**config.mk**
```make
export PLATFORM = ihp-sg13g2
export DESIGN_NAME = upcounter_ctrl
export DESIGN_NICKNAME = d
export VERILOG_FILES = /design/src/rtl/upcounter_pkg.sv /design/src/rtl/button_debounce.sv /design/src/rtl/upcounter_ctrl.sv
export SDC_FILE = /design/constraint.sdc
export NUM_CORES = 1
export LEC_CHECK = 0
export ABC_CLOCK_PERIOD_IN_PS = 1850
export BUFFER_PORTS_ARGS = -buffer_cell sg13g2_buf_4
export CORE_ASPECT_RATIO = 0.7
export CORE_MARGIN = 20
export CORE_UTILIZATION = 59
export CTS_BUF_LIST = sg13g2_buf_8
export CTS_CLUSTER_DIAMETER = 150
export DETAILED_ROUTE_END_ITERATION = 16
export GPL_TIMING_DRIVEN = 0
export PLACE_DENSITY = 0.83
export SYNTH_ARGS = -nofsm -noshare
export SYNTH_HDL_FRONTEND = slang
export SYNTH_HIERARCHICAL = 1
export SYNTH_SLANG_ARGS = --single-unit
```
**constraint.sdc**
```tcl
create_clock -name i_clk -period 1.85 [get_ports i_clk]
set_clock_uncertainty 0.2 [all_clocks]
set_input_delay 0.0925 -clock i_clk [delete_from_list [all_inputs] [get_ports i_clk]]
set_output_delay 0.0925 -clock i_clk [all_outputs]
set_load 0.005 [all_outputs]
```
**src/rtl/upcounter_pkg.sv**
```systemverilog
// Shared types and defaults for the up-counter run/stop/clear controller.
// Code 2'd3 has no name and is handled as STOP by the controller's case default.
package upcounter_pkg;

  typedef enum logic [1:0] {
    ST_STOP  = 2'd0,
    ST_RUN   = 2'd1,
    ST_CLEAR = 2'd2
  } state_t;

  localparam int DEFAULT_CLK_DIV   = 10_000_000;
  localparam int DEFAULT_DB_CYCLES = 1_000_000;

  // Counter width that can hold 0..n-1, never narrower than one bit.
  function automatic int cnt_width(input int n);
    return (n > 1) ? $clog2(n) : 1;
  endfunction

endpackage

```
**src/rtl/button_debounce.sv**
```systemverilog
// Raw push-button conditioning: 2-FF synchronizer, stability counter, and a
// single-cycle pulse on each accepted press (release produces nothing).
module button_debounce
  import upcounter_pkg::*;
#(
  parameter int DB_CYCLES = DEFAULT_DB_CYCLES
) (
  input  logic i_clk,
  input  logic i_reset,
  input  logic i_btn,
  output logic o_press
);

  localparam int CW = cnt_width(DB_CYCLES);
  localparam logic [CW-1:0] CNT_LAST = CW'(DB_CYCLES - 1);

  logic          sync_1;
  logic          sync_2;
  logic          level;
  logic          level_d;
  logic [CW-1:0] db_cnt;

  always_ff @(posedge i_clk or posedge i_reset) begin
    if (i_reset) begin
      sync_1 <= 1'b0;
      sync_2 <= 1'b0;
    end else begin
      sync_1 <= i_btn;
      sync_2 <= sync_1;
    end
  end

  // The level only moves after DB_CYCLES consecutive disagreeing samples.
  always_ff @(posedge i_clk or posedge i_reset) begin
    if (i_reset) begin
      level  <= 1'b0;
      db_cnt <= '0;
    end else if (sync_2 == level) begin
      db_cnt <= '0;
    end else if (db_cnt == CNT_LAST) begin
      level  <= sync_2;
      db_cnt <= '0;
    end else begin
      db_cnt <= db_cnt + 1'b1;
    end
  end

  always_ff @(posedge i_clk or posedge i_reset) begin
    if (i_reset) begin
      level_d <= 1'b0;
      o_press <= 1'b0;
    end else begin
      level_d <= level;
      o_press <= level & ~level_d;
    end
  end

endmodule

```
**src/rtl/upcounter_ctrl.sv**
```systemverilog
// Run/stop/clear controller: debounced buttons drive a three-state FSM, and a
// prescaler turns RUN time into single-cycle count-enable ticks on i_clk.
module upcounter_ctrl
  import upcounter_pkg::*;
#(
  parameter int CLK_DIV   = DEFAULT_CLK_DIV,
  parameter int DB_CYCLES = DEFAULT_DB_CYCLES
) (
  input  logic i_clk,
  input  logic i_reset,
  input  logic i_btn_run,
  input  logic i_btn_clear,
  output logic o_tick,
  output logic o_clear,
  output logic o_run
);

  localparam int PW = $clog2(CLK_DIV);
  localparam logic [PW-1:0] PRESC_LAST = PW'(CLK_DIV - 1);

  state_t        state;
  state_t        state_next;
  logic [PW-1:0] presc;
  logic [PW-1:0] presc_next;
  logic          run_press;
  logic          clear_press;

  button_debounce #(.DB_CYCLES(DB_CYCLES)) u_db_run (
    .i_clk   (i_clk),
    .i_reset (i_reset),
    .i_btn   (i_btn_run),
    .o_press (run_press)
  );

  button_debounce #(.DB_CYCLES(DB_CYCLES)) u_db_clear (
    .i_clk   (i_clk),
    .i_reset (i_reset),
    .i_btn   (i_btn_clear),
    .o_press (clear_press)
  );

  always_ff @(posedge i_clk or posedge i_reset) begin
    if (i_reset) begin
      state <= ST_STOP;
      presc <= '0;
    end else begin
      state <= state_next;
      presc <= presc_next;
    end
  end

  // Clear takes priority over run; the CLEAR cycle ignores both buttons.
  // STOP holds the prescaler so a resume keeps the tick phase.
  always_comb begin
    state_next = state;
    presc_next = presc;
    case (state)
      ST_RUN: begin
        presc_next = (presc == PRESC_LAST) ? '0 : presc + 1'b1;
        if (clear_press)    state_next = ST_CLEAR;
        else if (run_press) state_next = ST_STOP;
      end
      ST_CLEAR: begin
        presc_next = '0;
        state_next = ST_STOP;
      end
      default: begin
        if (clear_press)    state_next = ST_CLEAR;
        else if (run_press) state_next = ST_RUN;
        else                state_next = ST_STOP;
      end
    endcase
  end

  assign o_run   = (state == ST_RUN);
  assign o_clear = (state == ST_CLEAR);
  assign o_tick  = (state == ST_RUN) && (presc == PRESC_LAST);

endmodule

```
# Word-level counts from Yosys, hierarchy flattened
# Index checks and enable logic that the tools add are counted.
# word_totals
latch_bits	0
mem_bits_rw	0
out_inout_bits	3
mem_bits_ro	0
ff_bits	76
in_bits	4
n_memories	0
word_cells	46
# op_classes
n_lt_le_gt_ge	0
bitwise_logic	6
reduce_logical	4
multipliers	0
muxes	11
eq_ne	8
div	0
addsub	3
shifts	0
# ops
op	count
20-bit two-way mux	4
24-bit case mux with 2 select lines	1
20-bit by 1-bit adder with 20-bit output (second input constant)	2
20-bit equality test (second input constant)	2
24-bit by 1-bit adder with 24-bit output (second input constant)	1
24-bit equality test (second input constant)	1
24-bit two-way mux	1
2-bit two-way mux	3
1-bit NOT	4
2-bit case mux with 2 select lines	1
2-bit AND reduction	2
3-bit by 1-bit inequality test with 1-bit output (second input constant)	1
1-bit bitwise AND	2
1-bit equality test	2
2-bit by 1-bit equality test with 1-bit output (second input constant)	1
2-bit equality test (second input constant)	1
2-bit nonzero test	1
1-bit logical AND	1
1-bit two-way mux	1

# Longest topological paths before layout
# Gate-level depths: netlist of the first run.
# depth
depth_word	3
ltp_mapped	7
mapped_depth_nobuf	6

# By module
# Netlist of the first run, hierarchy kept.
# by_module_without_submodules
mod	cells_each	instances	area_per_inst_um2
button_debounce	121	2	2217.2
upcounter_ctrl	223	1	3049.9

# Worst setup path after synthesis of the first run
# No wires, ideal clock.
# synth_timing
path_type	reg-to-reg
startpoint	reg presc[5]
endpoint	reg presc[21]
path_stages_with_launch	8
t_arrival_ns	1.187
required_ns	1.522
n_path_buf	1
slack_ns	0.335
path_cell_list	dfrbpq_1 > nand4_1 > nor3_2 > and4_1 > buf_8 > nand4_1 > mux2_1 > o21ai_1
# synth_via
elab_chain_len	3
word_cells_on_any_way	4
# synth_lines
element	line	source
start: declaration	upcounter_ctrl.sv:23	logic [PW-1:0] presc;
start signal: assignment	upcounter_ctrl.sv:48	presc <= presc_next;
24-bit by 1-bit adder with 24-bit output or 24-bit equality test (tied branches)	upcounter_ctrl.sv:59	presc_next = (presc == PRESC_LAST) ? '0 : presc + 1'b1;
24-bit two-way mux (*)	upcounter_ctrl.sv:59	
24-bit case mux with 2 select lines (*)	upcounter_ctrl.sv:57	case (state)
# Every way passes the cells marked *; elsewhere a longest branch is shown, timed or not.
# A chain may end at the register's enable or synchronous reset.

# Worst setup path after layout of the first run
# layout_timing
startpoint	reg presc[1]
endpoint	out o_tick
# layout_via
elab_chain_len	2
# layout_lines
element	line	source
24-bit equality test	upcounter_ctrl.sv:77	assign o_tick = (state == ST_RUN) && (presc == PRESC_LAST);
1-bit logical AND	upcounter_ctrl.sv:77	
end: declaration	upcounter_ctrl.sv:13	output logic o_tick,
# No other way between the ends.

==> results.md, run 1 <==
- Metal4 WL: 488 µm
- Post-synthesis mux area share: 0.00727
- Reg2reg start: presc[5]
- Nets: 527
- Leakage: ~290 nW
- Largest family of logic cells by synthesized area: simple AND/OR/NAND/NOR gates
- ANT cells: 0
- Most common cell after layout, fill and taps aside: dfrbpq_1
- DR vias/cell: ~6.9
- Synth Area per Inst: 16.1 µm²
- Minimum clock period: 1780 ps
- Critical Path End: o_tick
- Top sig layer: Metal4
- Well Taps: 0
- Worst hold slack: 15.5 ps
- Status: complete, but fails checks
- YS warnings: 5
- Critical path type: reg -> out
- Total power: 0.00341 W
- DR WL/cell: 24.9 µm
- Drt initial violations: 355
- Seq/Total Area, Yosys: 0.497
- Clock buffer depth: 2
- FF-to-FF path depth: 8
- VDD IR max: 3020 µV
- Max Freq: 561 MHz
- Metal2 Wirelength: 6550 µm
- Critical path arrival: 1490 ps
- Hold Crit Class: reg -> reg
- PortBufs: 6
- CTS sink cnt: 76
- Setup Buffers After CTS: 0
- RSZ-0062 raised after global routing: yes
- Simple-gate share of the synthesized area: 0.294
- Crit path depth: 7
- Synthesized area: 0.00748 mm²
- Final RePlAce weighted congestion: around 0.46
- Max-cap viol count: 0
- Largest net degree at the start of global routing: 17
- Crit-path most repeated cell: buf_1
- First-pass GRT wire length: 21700 µm
- Worst Max-Slew Pin Slew: 365 ps
- DR pass1 iterations: 4
- I/O Pins: 7
- Dpl ws: 64.5 ps
- Fillers: 574
- TNS Setup: 0 ps
- Pins over their fanout limit: 1
- Worst r2r dst: presc[21]
- H-tree levels: 4
- Die height: 134 µm
- Cells after synthesis: 465
- Syn nets: 469
- PD cells: 412 mW/mm²
- Critical path data required time: 1560 ps
- Register area: about 0.0037 mm²
- Core ar.: 0.0122 mm²
- Routed WL: 13100 µm
- CTS root buf: buf_8
- Clock latency on the worst-skew pair: around 230 ps
- Critical Path Source: presc[1]
- Post-route ant nets: 0
- CP Cell Sequence: nand3_1, nor4_2, nand4_1, buf_1, buf_1, nor2b_1, buf_4
- Relative slew slack: 0.855
- Grt ovf: 0
- Crit-path slowest cell: dfrbpq_1
- Initial antenna violation count: 0
- DIE AREA: 0.0234 mm²
- Synth unique cells: 30
- DRC viols: 0
- Share of layout cells above drive strength 1: 0.0648
- Vias in the first global route: about 3600
- Family with the most delay on the worst path: simple AND/OR/NAND/NOR gates
- Multi-input gate area: 0.00342 mm²
- CTS tree: done
- Reg clk slew, reported paths: 30 ps
- Max FO, Critical Path: 8
- #FFs+latches synth: 76
- R2R Setup Slk: 100 ps
- Final Hold Viols: 0
- Gr usage total: 0.0784
- Nature of the critical path endpoint: output port
- Area Overhead vs Synth: 10.5%
- Setup violations, final: 0
- Initial core utilization: 0.614
- Period utilization: 0.964
- Routed wl Metal3: 6050 µm
- Rows: 24
- Slew Viols, Final: 0
- Failing checks: max-fanout violations
- Buf/Inv on CP: 3
- Xor/xnor share of the synthesized area: 0.0524
- Complex-gate fraction of the synthesized area: 0.102
- Hpwl dp: 9450 µm
- Max stage delay on crit path: 230 ps
- Via count: 3619
- Leading cell types in the layout, fill and taps excluded: dfrbpq_1, buf_1, nor2_1, o21ai_1, nand3_1
- Final worst setup slack: ~67 ps
- Critical path launch point type: flop
- Die Wd: 175 µm
- CTS buffer count: 17
==> cell families after synthesis <==
group / after synthesis
multiplexers: 3
XOR/XNOR: 27
AND/OR/NAND/NOR: 236
flip-flops: 76
AO/OA/AOI/OAI: 78
buffers and inverters: 45
==> per-stage QoR <==
step | util | cells | area (µm²)
2_1_floorplan | - | 465 | 7480
3_3_place_gp | 0.621 | 471 | 7570
3_5_place_dp | 0.639 | 501 | 7790
4_1_cts | 0.678 | 525 | 8260
5_1_grt | 0.679 | 525 | 8270
6_report | 0.679 | 525 | 8270
==> what timing repair did <==
action,CTS,global route
hold endpoints to repair,3,0
setup endpoints to repair,0,7
gates resized for setup,0,2
hold buffers,3,0
==> cell type report <==
type / count / area share
buffer: 21 / 0.0263
clock buffer: 17 / 0.0485
clock inverter: 4 / 0.00263
inverter: 24 / 0.0158
multi-input combinational: 344 / 0.414
sequential: 76 / 0.450
timing repair buffer: 39 / 0.0430
==> flip-flops by register name, indices dropped and copies added, names as in the netlist <==
register / count
presc: 24
u_db_clear/db_cnt: 20
u_db_run/db_cnt: 20
state: 2
u_db_clear/level: 1
u_db_clear/level_d: 1
u_db_clear/o_press: 1
u_db_clear/sync_1: 1
u_db_clear/sync_2: 1
u_db_run/level: 1
u_db_run/level_d: 1
u_db_run/o_press: 1
u_db_run/sync_1: 1
u_db_run/sync_2: 1
==> layer usage <==
metal,GRT usage,vias to the layer above
Metal4,0.00119,0
Metal3,0.127,124
Metal5,0,-
Metal1,-,1821
Metal2,0.195,1674
==> synth_stat cells <==
library cell  instances  area, µm²
dfrbpq_1             76       3720
nor2_1               40        290
o21ai_1              35        318
nand3_1              33        299
nand2_1              31        225
a21oi_1              30        272
nor3_1               26        236
inv_1                24        131
xnor2_1              21        305
nand4_1              20        218
nor4_1               18        196
and2_1               16        145
buf_1                15        109
nor2b_1              11       99.8
nand2b_1             10       90.7
a221oi_1              8        116
and3_1                8        102
nand3b_1              8        102
xor2_1                6       87.1
and4_1                5       72.6
or2_1                 4       36.3
a21o_1                3       38.1
buf_8                 3       70.8
mux2_1                3       54.4
nor3_2                3       49.0
a22oi_1               2       21.7
buf_4                 2       29.0
or3_1                 2       25.4
buf_2                 1       9.07
or4_1                 1       14.5
==> how the worst min path moves through the flow <==
stage | cells after the start | start | slack (ps) | to
global route | 0 | u_db_clear/sync_1 | 10 | u_db_clear/sync_2
detailed placement | 0 | u_db_run/sync_1 | -20 | u_db_run/sync_2
CTS | 0 | u_db_clear/sync_1 | 10 | u_db_clear/sync_2
finish | 0 | u_db_clear/sync_1 | 20 | u_db_clear/sync_2
floorplan | 0 | i_btn_clear | -80 | u_db_clear/sync_1
global placement | 1 | i_btn_clear | -10 | u_db_clear/sync_1
==> worst reg2reg max path: stages (launching register included) <==
cell	delay, ps
dfrbpq_1	230
nand4_1	230
nor3_2	180
buf_2	170
and4_1	190
buf_8	90
nand4_1	120
mux2_1	140
o21ai_1	80
==> power by group <==
group | switching [W] | internal (W)
registers | 0.0000103 | 0.00224
logic | 0.0000379 | 0.0000204
clock network | 0.000427 | 0.000674
Note: power is estimated with default switching activity, not from simulation.
==> inputs of run 2 (changes only) <==
--- a/config.mk
+++ b/config.mk
@@ -5,6 +5,7 @@
 export SDC_FILE = /design/constraint.sdc
 export NUM_CORES = 1
 export LEC_CHECK = 0
+export ABC_AREA = 1
 export ABC_CLOCK_PERIOD_IN_PS = 1850
 export BUFFER_PORTS_ARGS = -buffer_cell sg13g2_buf_4
 export CORE_ASPECT_RATIO = 0.7
@@ -14,7 +15,7 @@
 export CTS_CLUSTER_DIAMETER = 150
 export DETAILED_ROUTE_END_ITERATION = 16
 export GPL_TIMING_DRIVEN = 0
-export PLACE_DENSITY = 0.83
+export PLACE_DENSITY = 0.84
 export SYNTH_ARGS = -nofsm -noshare
 export SYNTH_HDL_FRONTEND = slang
 export SYNTH_HIERARCHICAL = 1
==> run 2 against run 1 <==
  * The run ends with max-fanout violations, negative setup slack unresolved
  * Critical path depth rose by 6
  * Flip-flop and latch count did not move
  * Synthesized cell count down 14%
  * Worst setup slack worse by 120 ps
  * Largest cell class unchanged
==> results.md, run 2 <==
- Status: complete, but fails checks
- Failing checks: max-fanout violations, negative setup slack
- Leading cell types in the layout, fill and taps excluded: dfrbpq_1, inv_1, buf_1, nand2_1, nor2_1
- Post-synthesis mux area share: 0.00847
- DR pass1 iterations: 4
- Critical path arrival: between 1500 and 2000 ps
- Max reg flops: 24
- Die height: 127 µm
- Buf/Inv on CP: 2
- Gr usage total: 0.0733
- Family with the most delay on the worst path: simple AND/OR/NAND/NOR gates
- Worst r2r dst: u_db_run/db_cnt[19]
- Clock latency on the worst-skew pair: 220 ps
- Final Hold Viols: 0
- Final core occ: 0.734
- Period utilization: 1.03
- #FFs+latches synth: 76
- Most common cell after layout, fill and taps aside: dfrbpq_1
- Nature of the critical path endpoint: flop
- Top cells by area, synth: dfrbpq_1, nand2_1, nor2_1, nor3_1, inv_1
- CTS sink cnt: 76
- GRT Max-Usage Layer: Metal2
- Largest registers: presc: 24 flops, u_db_clear/db_cnt: 20 flops, u_db_run/db_cnt: 20 flops
- Hold Path Depth: 1
- CTS root buf: buf_8
- Largest reg by FF count: presc
- Crit-path slowest cell: dfrbpq_2
- Minimum clock period: 1900 ps
- Reg clk slew, reported paths: about 30 ps
- PortBufs: 6
- CTS tree: done
- Rows: 22
- Largest net degree at the start of global routing: 17
- Synth top area share: 0.579
- TNS Setup: -180 ps
- Share of layout cells above drive strength 1: 0.152
- Syn nets: 402
- Largest family of logic cells by synthesized area: simple AND/OR/NAND/NOR gates
- Leakage: 218 nW
- Pins over their fanout limit: 1
- CP Cell Sequence: nand2_2, nor3_2, nand4_1, buf_1, nor3_2, nand3_1, nor3_2, nand3_1, buf_4, nor3_2, nand2_2, nand2b_2, nor2b_2
- Most instantiated cells after synthesis: dfrbpq_1, inv_1, nand2_1
- DIE AREA: 0.0210 mm²
- Vias in the first global route: 2961
- Reg2reg start: u_db_run/db_cnt[0]
- Synth area leader: dfrbpq_1
- Final worst setup slack: -49.4 ps
- Drt initial violations: 140
- CTS buffer count: 17
- Relative slew slack: 0.887
- First-pass GRT wire length: 17500 µm
- Nets: 497
- Cells after synthesis: 398
- Routed WL: 11100 µm
- Xor/xnor share of the synthesized area: 0.00452
- Max FO, Critical Path: 4
- Synthesized area: 0.00643 mm²
- DR vias/cell: 6.17
- Max stage delay on crit path: 190 ps
- Synth unique cells: 26
- R2R Setup Slk: -50 ps
- Final std cells w/o fill: 495
- ANT cells: 0
- PD cells: 448 mW/mm²
- Area Overhead vs Synth: 18.0%
- Post-route ant nets: 0
- Worst Max-Slew Pin Slew: 282 ps
- Die Wd: approximately 160 µm
- DR WL/cell: 22.3 µm
- Seq/Total Area, Yosys: 0.579
- Ys flop type: dfrbpq_1
- Well Taps: 0
- VDD IR max: 5570 µV
- Slew Viols, Final: 0
- DRC viols: 0
- Final RePlAce weighted congestion: 0.466
- I/O Pins: 7
- H-tree levels: 4
- Crit-path most repeated cell: nor3_2
- Hold path startpoint: u_db_run/level_d
- GR Layer Usage Metal2: 0.182
- GR Metal3 Demand/Resource: 0.116
- Max-cap viol count: 0
- Synth Area per Inst: 16.2 µm²
- Critical path type: reg -> reg
- Post-DP Area: 0.00665 mm²
- Critical path data required time: between 1500 and 2000 ps
- RSZ-0062 raised after global routing: yes
- Max Freq: between 500 and 600 MHz
- Hold EP: u_db_run/o_press
- YS warnings: 5
- Hold Crit Class: reg -> reg
- Hpwl dp: 7030 µm
- Grt ovf: 0
- Total power: 0.00340 W
- Clock buffer depth: 2
- Placed Cells: 422
- Core ar.: slightly above 0.01 mm²
- Most frequent cell after synthesis: dfrbpq_1
- Post-layout instance area: 0.00758 mm²
- Setup violations, final: 5
- Initial antenna violation count: 0
- Metal4 Use GR: 0.00242
- FF-to-FF path depth: 13
- Complex-gate fraction of the synthesized area: 0.0497
- Simple-gate share of the synthesized area: 0.301
- Via count: 3055
- Critical path launch point type: flop
- Initial core utilization: 0.622
## run 2: what timing repair did
action	in CTS	in global routing
hold endpoints to repair	4	0
endpoints found under the setup margin	10	19
setup buffers	35	22
gates cloned	0	0
resized for setup	4	16
pin swaps	10	22
hold buffers	4	0
## run 2: cell type report
class	count	area, µm²
plain buffers	5	38.1
multi-input cells	256	2380
repair buffers	76	679
inverters	61	336
fillers	428	2750
clock buffers	17	401
flip-flops and latches	76	3730
clock inverters	4	21.8
## run 2: worst max path at each step
stage	startpoint	to	slack, ps	depth (start not counted)
after floorplan	u_db_clear/db_cnt[0]	u_db_clear/db_cnt[19]	100	11
after global placement	u_db_run/db_cnt[0]	u_db_run/db_cnt[19]	-90	11
after detailed placement	u_db_clear/db_cnt[0]	u_db_clear/db_cnt[19]	-230	11
after CTS	u_db_clear/db_cnt[1]	u_db_clear/db_cnt[8]	-30	19
after global routing	u_db_clear/db_cnt[0]	u_db_clear/db_cnt[17]	-200	14
final	u_db_run/db_cnt[0]	u_db_run/db_cnt[19]	-50	13
## run 2: metal layers
metal | part of all wire | vias to the layer above | wire length [µm]
Metal5 | 0 | - | 0
Metal4 | 0.052 | 0 | 572
Metal3 | 0.42 | 119 | 4620
Metal2 | 0.53 | 1396 | 5870
Metal1 | - | 1540 | -
## run 2: logic make-up after synthesis
| group | count (synthesis) |
|---|---|
| simple gates | 216 |
| flops | 76 |
| buf+inv | 66 |
| compound gates | 35 |
| mux | 3 |
| xor+xnor | 2 |
## run 2: through the flow
step | hold WS [ps] | setup WS (ps)
after floorplan | -75.3 | 101
after global placement | -15.4 | -88.1
after CTS | 30.7 | -31.2
final | 36.0 | -49.4
after global routing | 24.5 | -201
after detailed placement | -15.6 | -226
## run 2: where the power goes
group / switching (W) / internal, W / total, W
Combinational: 0.0000422 / 0.0000204 / 0.0000626
Sequential: 0.00000519 / 0.00224 / 0.00224
Clock: 0.000420 / 0.000674 / 0.00109
Total: 0.000467 / 0.00293 / 0.00340
==> inputs of run 3 (changes only) <==
--- a/config.mk
+++ b/config.mk
@@ -14,7 +14,6 @@
 export CTS_BUF_LIST = sg13g2_buf_8
 export CTS_CLUSTER_DIAMETER = 150
 export DETAILED_ROUTE_END_ITERATION = 16
-export GPL_TIMING_DRIVEN = 0
 export PLACE_DENSITY = 0.84
 export SYNTH_ARGS = -nofsm -noshare
 export SYNTH_HDL_FRONTEND = slang
==> run 3 against run 2 <==
  * The run ends with max-fanout violations unresolved
  * Clock power is essentially flat
  * Non-clock buffer count is 21 lower
  * Flip-flop and latch count unchanged
  * Worst setup slack improved by 67 ps
  * Sequential share of layout area is 1.4 points higher
  * Total power is 0.16% lower
  * Core utilization decreased by 2.0 points
  * Die area is the same
  * Worst hold slack lost 5.9 ps
  * Critical endpoint is now u_db_clear/db_cnt[3]
  * Largest power group unchanged
  * Highest routed layer is now Metal5
==> results.md, run 3 (synthesis results as in run 2) <==
- Initial antenna violation count: 0
- Crit path depth: 18
- Reg2reg start: u_db_clear/db_cnt[1]
- Rows: 22
- Area Overhead vs Synth: 14.7%
- Critical Path Source: u_db_clear/db_cnt[1]
- Period utilization: 0.991
- FF-to-FF path depth: 18
- Critical path arrival: 1710 ps
- H-tree levels: 4
- Max-cap viol count: 0
- DRC viols: 0
- Max FO, Critical Path: 2
- CTS root buf: buf_8
- Critical path type: reg -> reg
- CTS tree: done
- Crit-path most repeated cell: buf_1
- DR vias/cell: 5.92
- First-pass GRT wire length: around 15000 µm
- Minimum clock period: 1830 ps
- Final Hold Viols: 0
- Failing checks: max-fanout violations
- PortBufs: 6
- Worst r2r dst: u_db_clear/db_cnt[3]
- Max stage delay on crit path: 190 ps
- Family with the most delay on the worst path: buffers and inverters
- Setup violations, final: 0
- Max Freq: 546 MHz
- Reg clk slew, reported paths: 30 ps
- Largest net degree at the start of global routing: 17
- Drt initial violations: ~110
- Critical path launch point type: flop
- Relative slew slack: 0.910
- Slew Viols, Final: 0
- Grt ovf: 0
- Crit-path slowest cell: dfrbpq_2
- RSZ-0062 raised after global routing: yes
- Die height: 127 µm
- Vias in the first global route: ~2800
- VDD IR max: 4140 µV
- Clock latency on the worst-skew pair: 220 ps
- Leading cell types in the layout, fill and taps excluded: dfrbpq_1, inv_1, nand2_1, nor2_1, buf_1
- CP Cell Sequence: nand2_2, buf_1, buf_1, buf_1, buf_1, buf_1, buf_1, buf_1, buf_1, buf_1, buf_1, buf_1, buf_1, buf_1, buf_1, nor2_2, nor2_1, nor3_1
- Via count: 2807
- Share of layout cells above drive strength 1: 0.135
- Critical path data required time: between 1500 and 2000 ps
- DIE AREA: between 0.02 and 0.025 mm²
- Die Wd: approximately 160 µm
- Status: complete, but fails checks
- Critical Path End: u_db_clear/db_cnt[3]
- I/O Pins: 7
- Routed WL: 9460 µm
- DR pass1 iterations: 4
- Hold Path Depth: 1
- Worst Max-Slew Pin Slew: ~230 ps
- Clock buffer depth: 2
- DR WL/cell: between 15 and 20 µm
- R2R Setup Slk: 20 ps
- Largest registers: presc: 24 flops, u_db_clear/db_cnt: 20 flops, u_db_run/db_cnt: 20 flops
- Post-route ant nets: 0
- Core ar.: between 0.01 and 0.015 mm²
- ANT cells: 0
- Nature of the critical path endpoint: flop
- Total power: 0.00339 W
- Leakage: approximately 220 nW
- Gr usage total: 0.0626
- Most common cell after layout, fill and taps aside: dfrbpq_1
- Worst hold slack: roughly 30 ps
- CTS sink cnt: 76
- CTS buffer count: 17
- Pins over their fanout limit: 1
- Final RePlAce weighted congestion: about 0.47
- Hpwl dp: 6600 µm
- Nets: ~480
- Initial core utilization: 0.622
- Buf/Inv on CP: 14
- TNS Setup: 0 ps
- Max reg flops: 24
- Well Taps: 0
- PD cells: 460 mW/mm²
- Largest reg by FF count: presc
- Hold Crit Class: reg -> reg
-- run 3: cell types whose count changed in the layout (fill, tap and decap cells not counted) --
cell           before  now
nor2_2              9    6
nor2_1             46   49
buf_8              18   17
dlygate4sd3_1       4    5
buf_4               9    7
nor3_1             33   36
buf_2               6    4
buf_1              61   44
nor3_2             14   11
-- run 3: through the flow --
step / std cells / area [µm²] / worst slack [ps] / utilization
3_3_place_gp: 421 / 6640 / 96.8 / 0.643
4_1_cts: 449 / 7160 / 21.6 / 0.693
2_1_floorplan: 398 / 6430 / 101 / -
3_5_place_dp: 421 / 6640 / 2.80 / 0.643
6_report: 474 / 7370 / 17.2 / 0.713
5_1_grt: 474 / 7370 / -97.9 / 0.713
-- run 3: cell type report --
type                    count  area [µm²]
multi-input cells         256        2350
fillers                   486        2960
repair buffers             60         539
inverters                  61         336
clock buffers              17         401
flip-flops and latches     76        3730
clock inverters             4        21.8
-- run 3: worst min-delay path by stage --
stage	from	endpoint	slack (ps)
floorplan	i_btn_clear	u_db_clear/sync_1	-80
global placement	i_btn_run	u_db_run/sync_1	-20
detailed placement	i_btn_run	u_db_run/sync_1	-20
CTS	u_db_run/level_d	u_db_run/o_press	30
global route	u_db_clear/level_d	u_db_clear/o_press	40
finish	u_db_clear/level_d	u_db_clear/o_press	30
-- run 3: repair_timing --
| action | in CTS | in global routing |
|---|---|---|
| setup endpoints to repair | 1 | 9 |
| cloned | 0 | 0 |
| gates resized for setup | 0 | 8 |
| pin swaps | 1 | 5 |
| setup buffers | 2 | 25 |
| hold buffers | 5 | 0 |
| hold endpoints to repair | 8 | 0 |
-- run 3: power by group --
group / internal (W) / switching (W) / total, W
sequential: 0.00224 / 0.00000486 / 0.00224
clock: 0.000673 / 0.000412 / 0.00109
combinational: 0.0000235 / 0.0000415 / 0.0000650
-- run 3: routing by layer --
metal | vias up | global-route usage | wire length (µm) | share of wire
Metal2 | 1257 | 0.146 | 5000 | 0.53
Metal4 | 2 | 0 | 212 | 0.022
Metal3 | 56 | 0.108 | 4240 | 0.45
Metal5 | - | 0 | 3 | 0.00032
Metal1 | 1492 | - | - | -
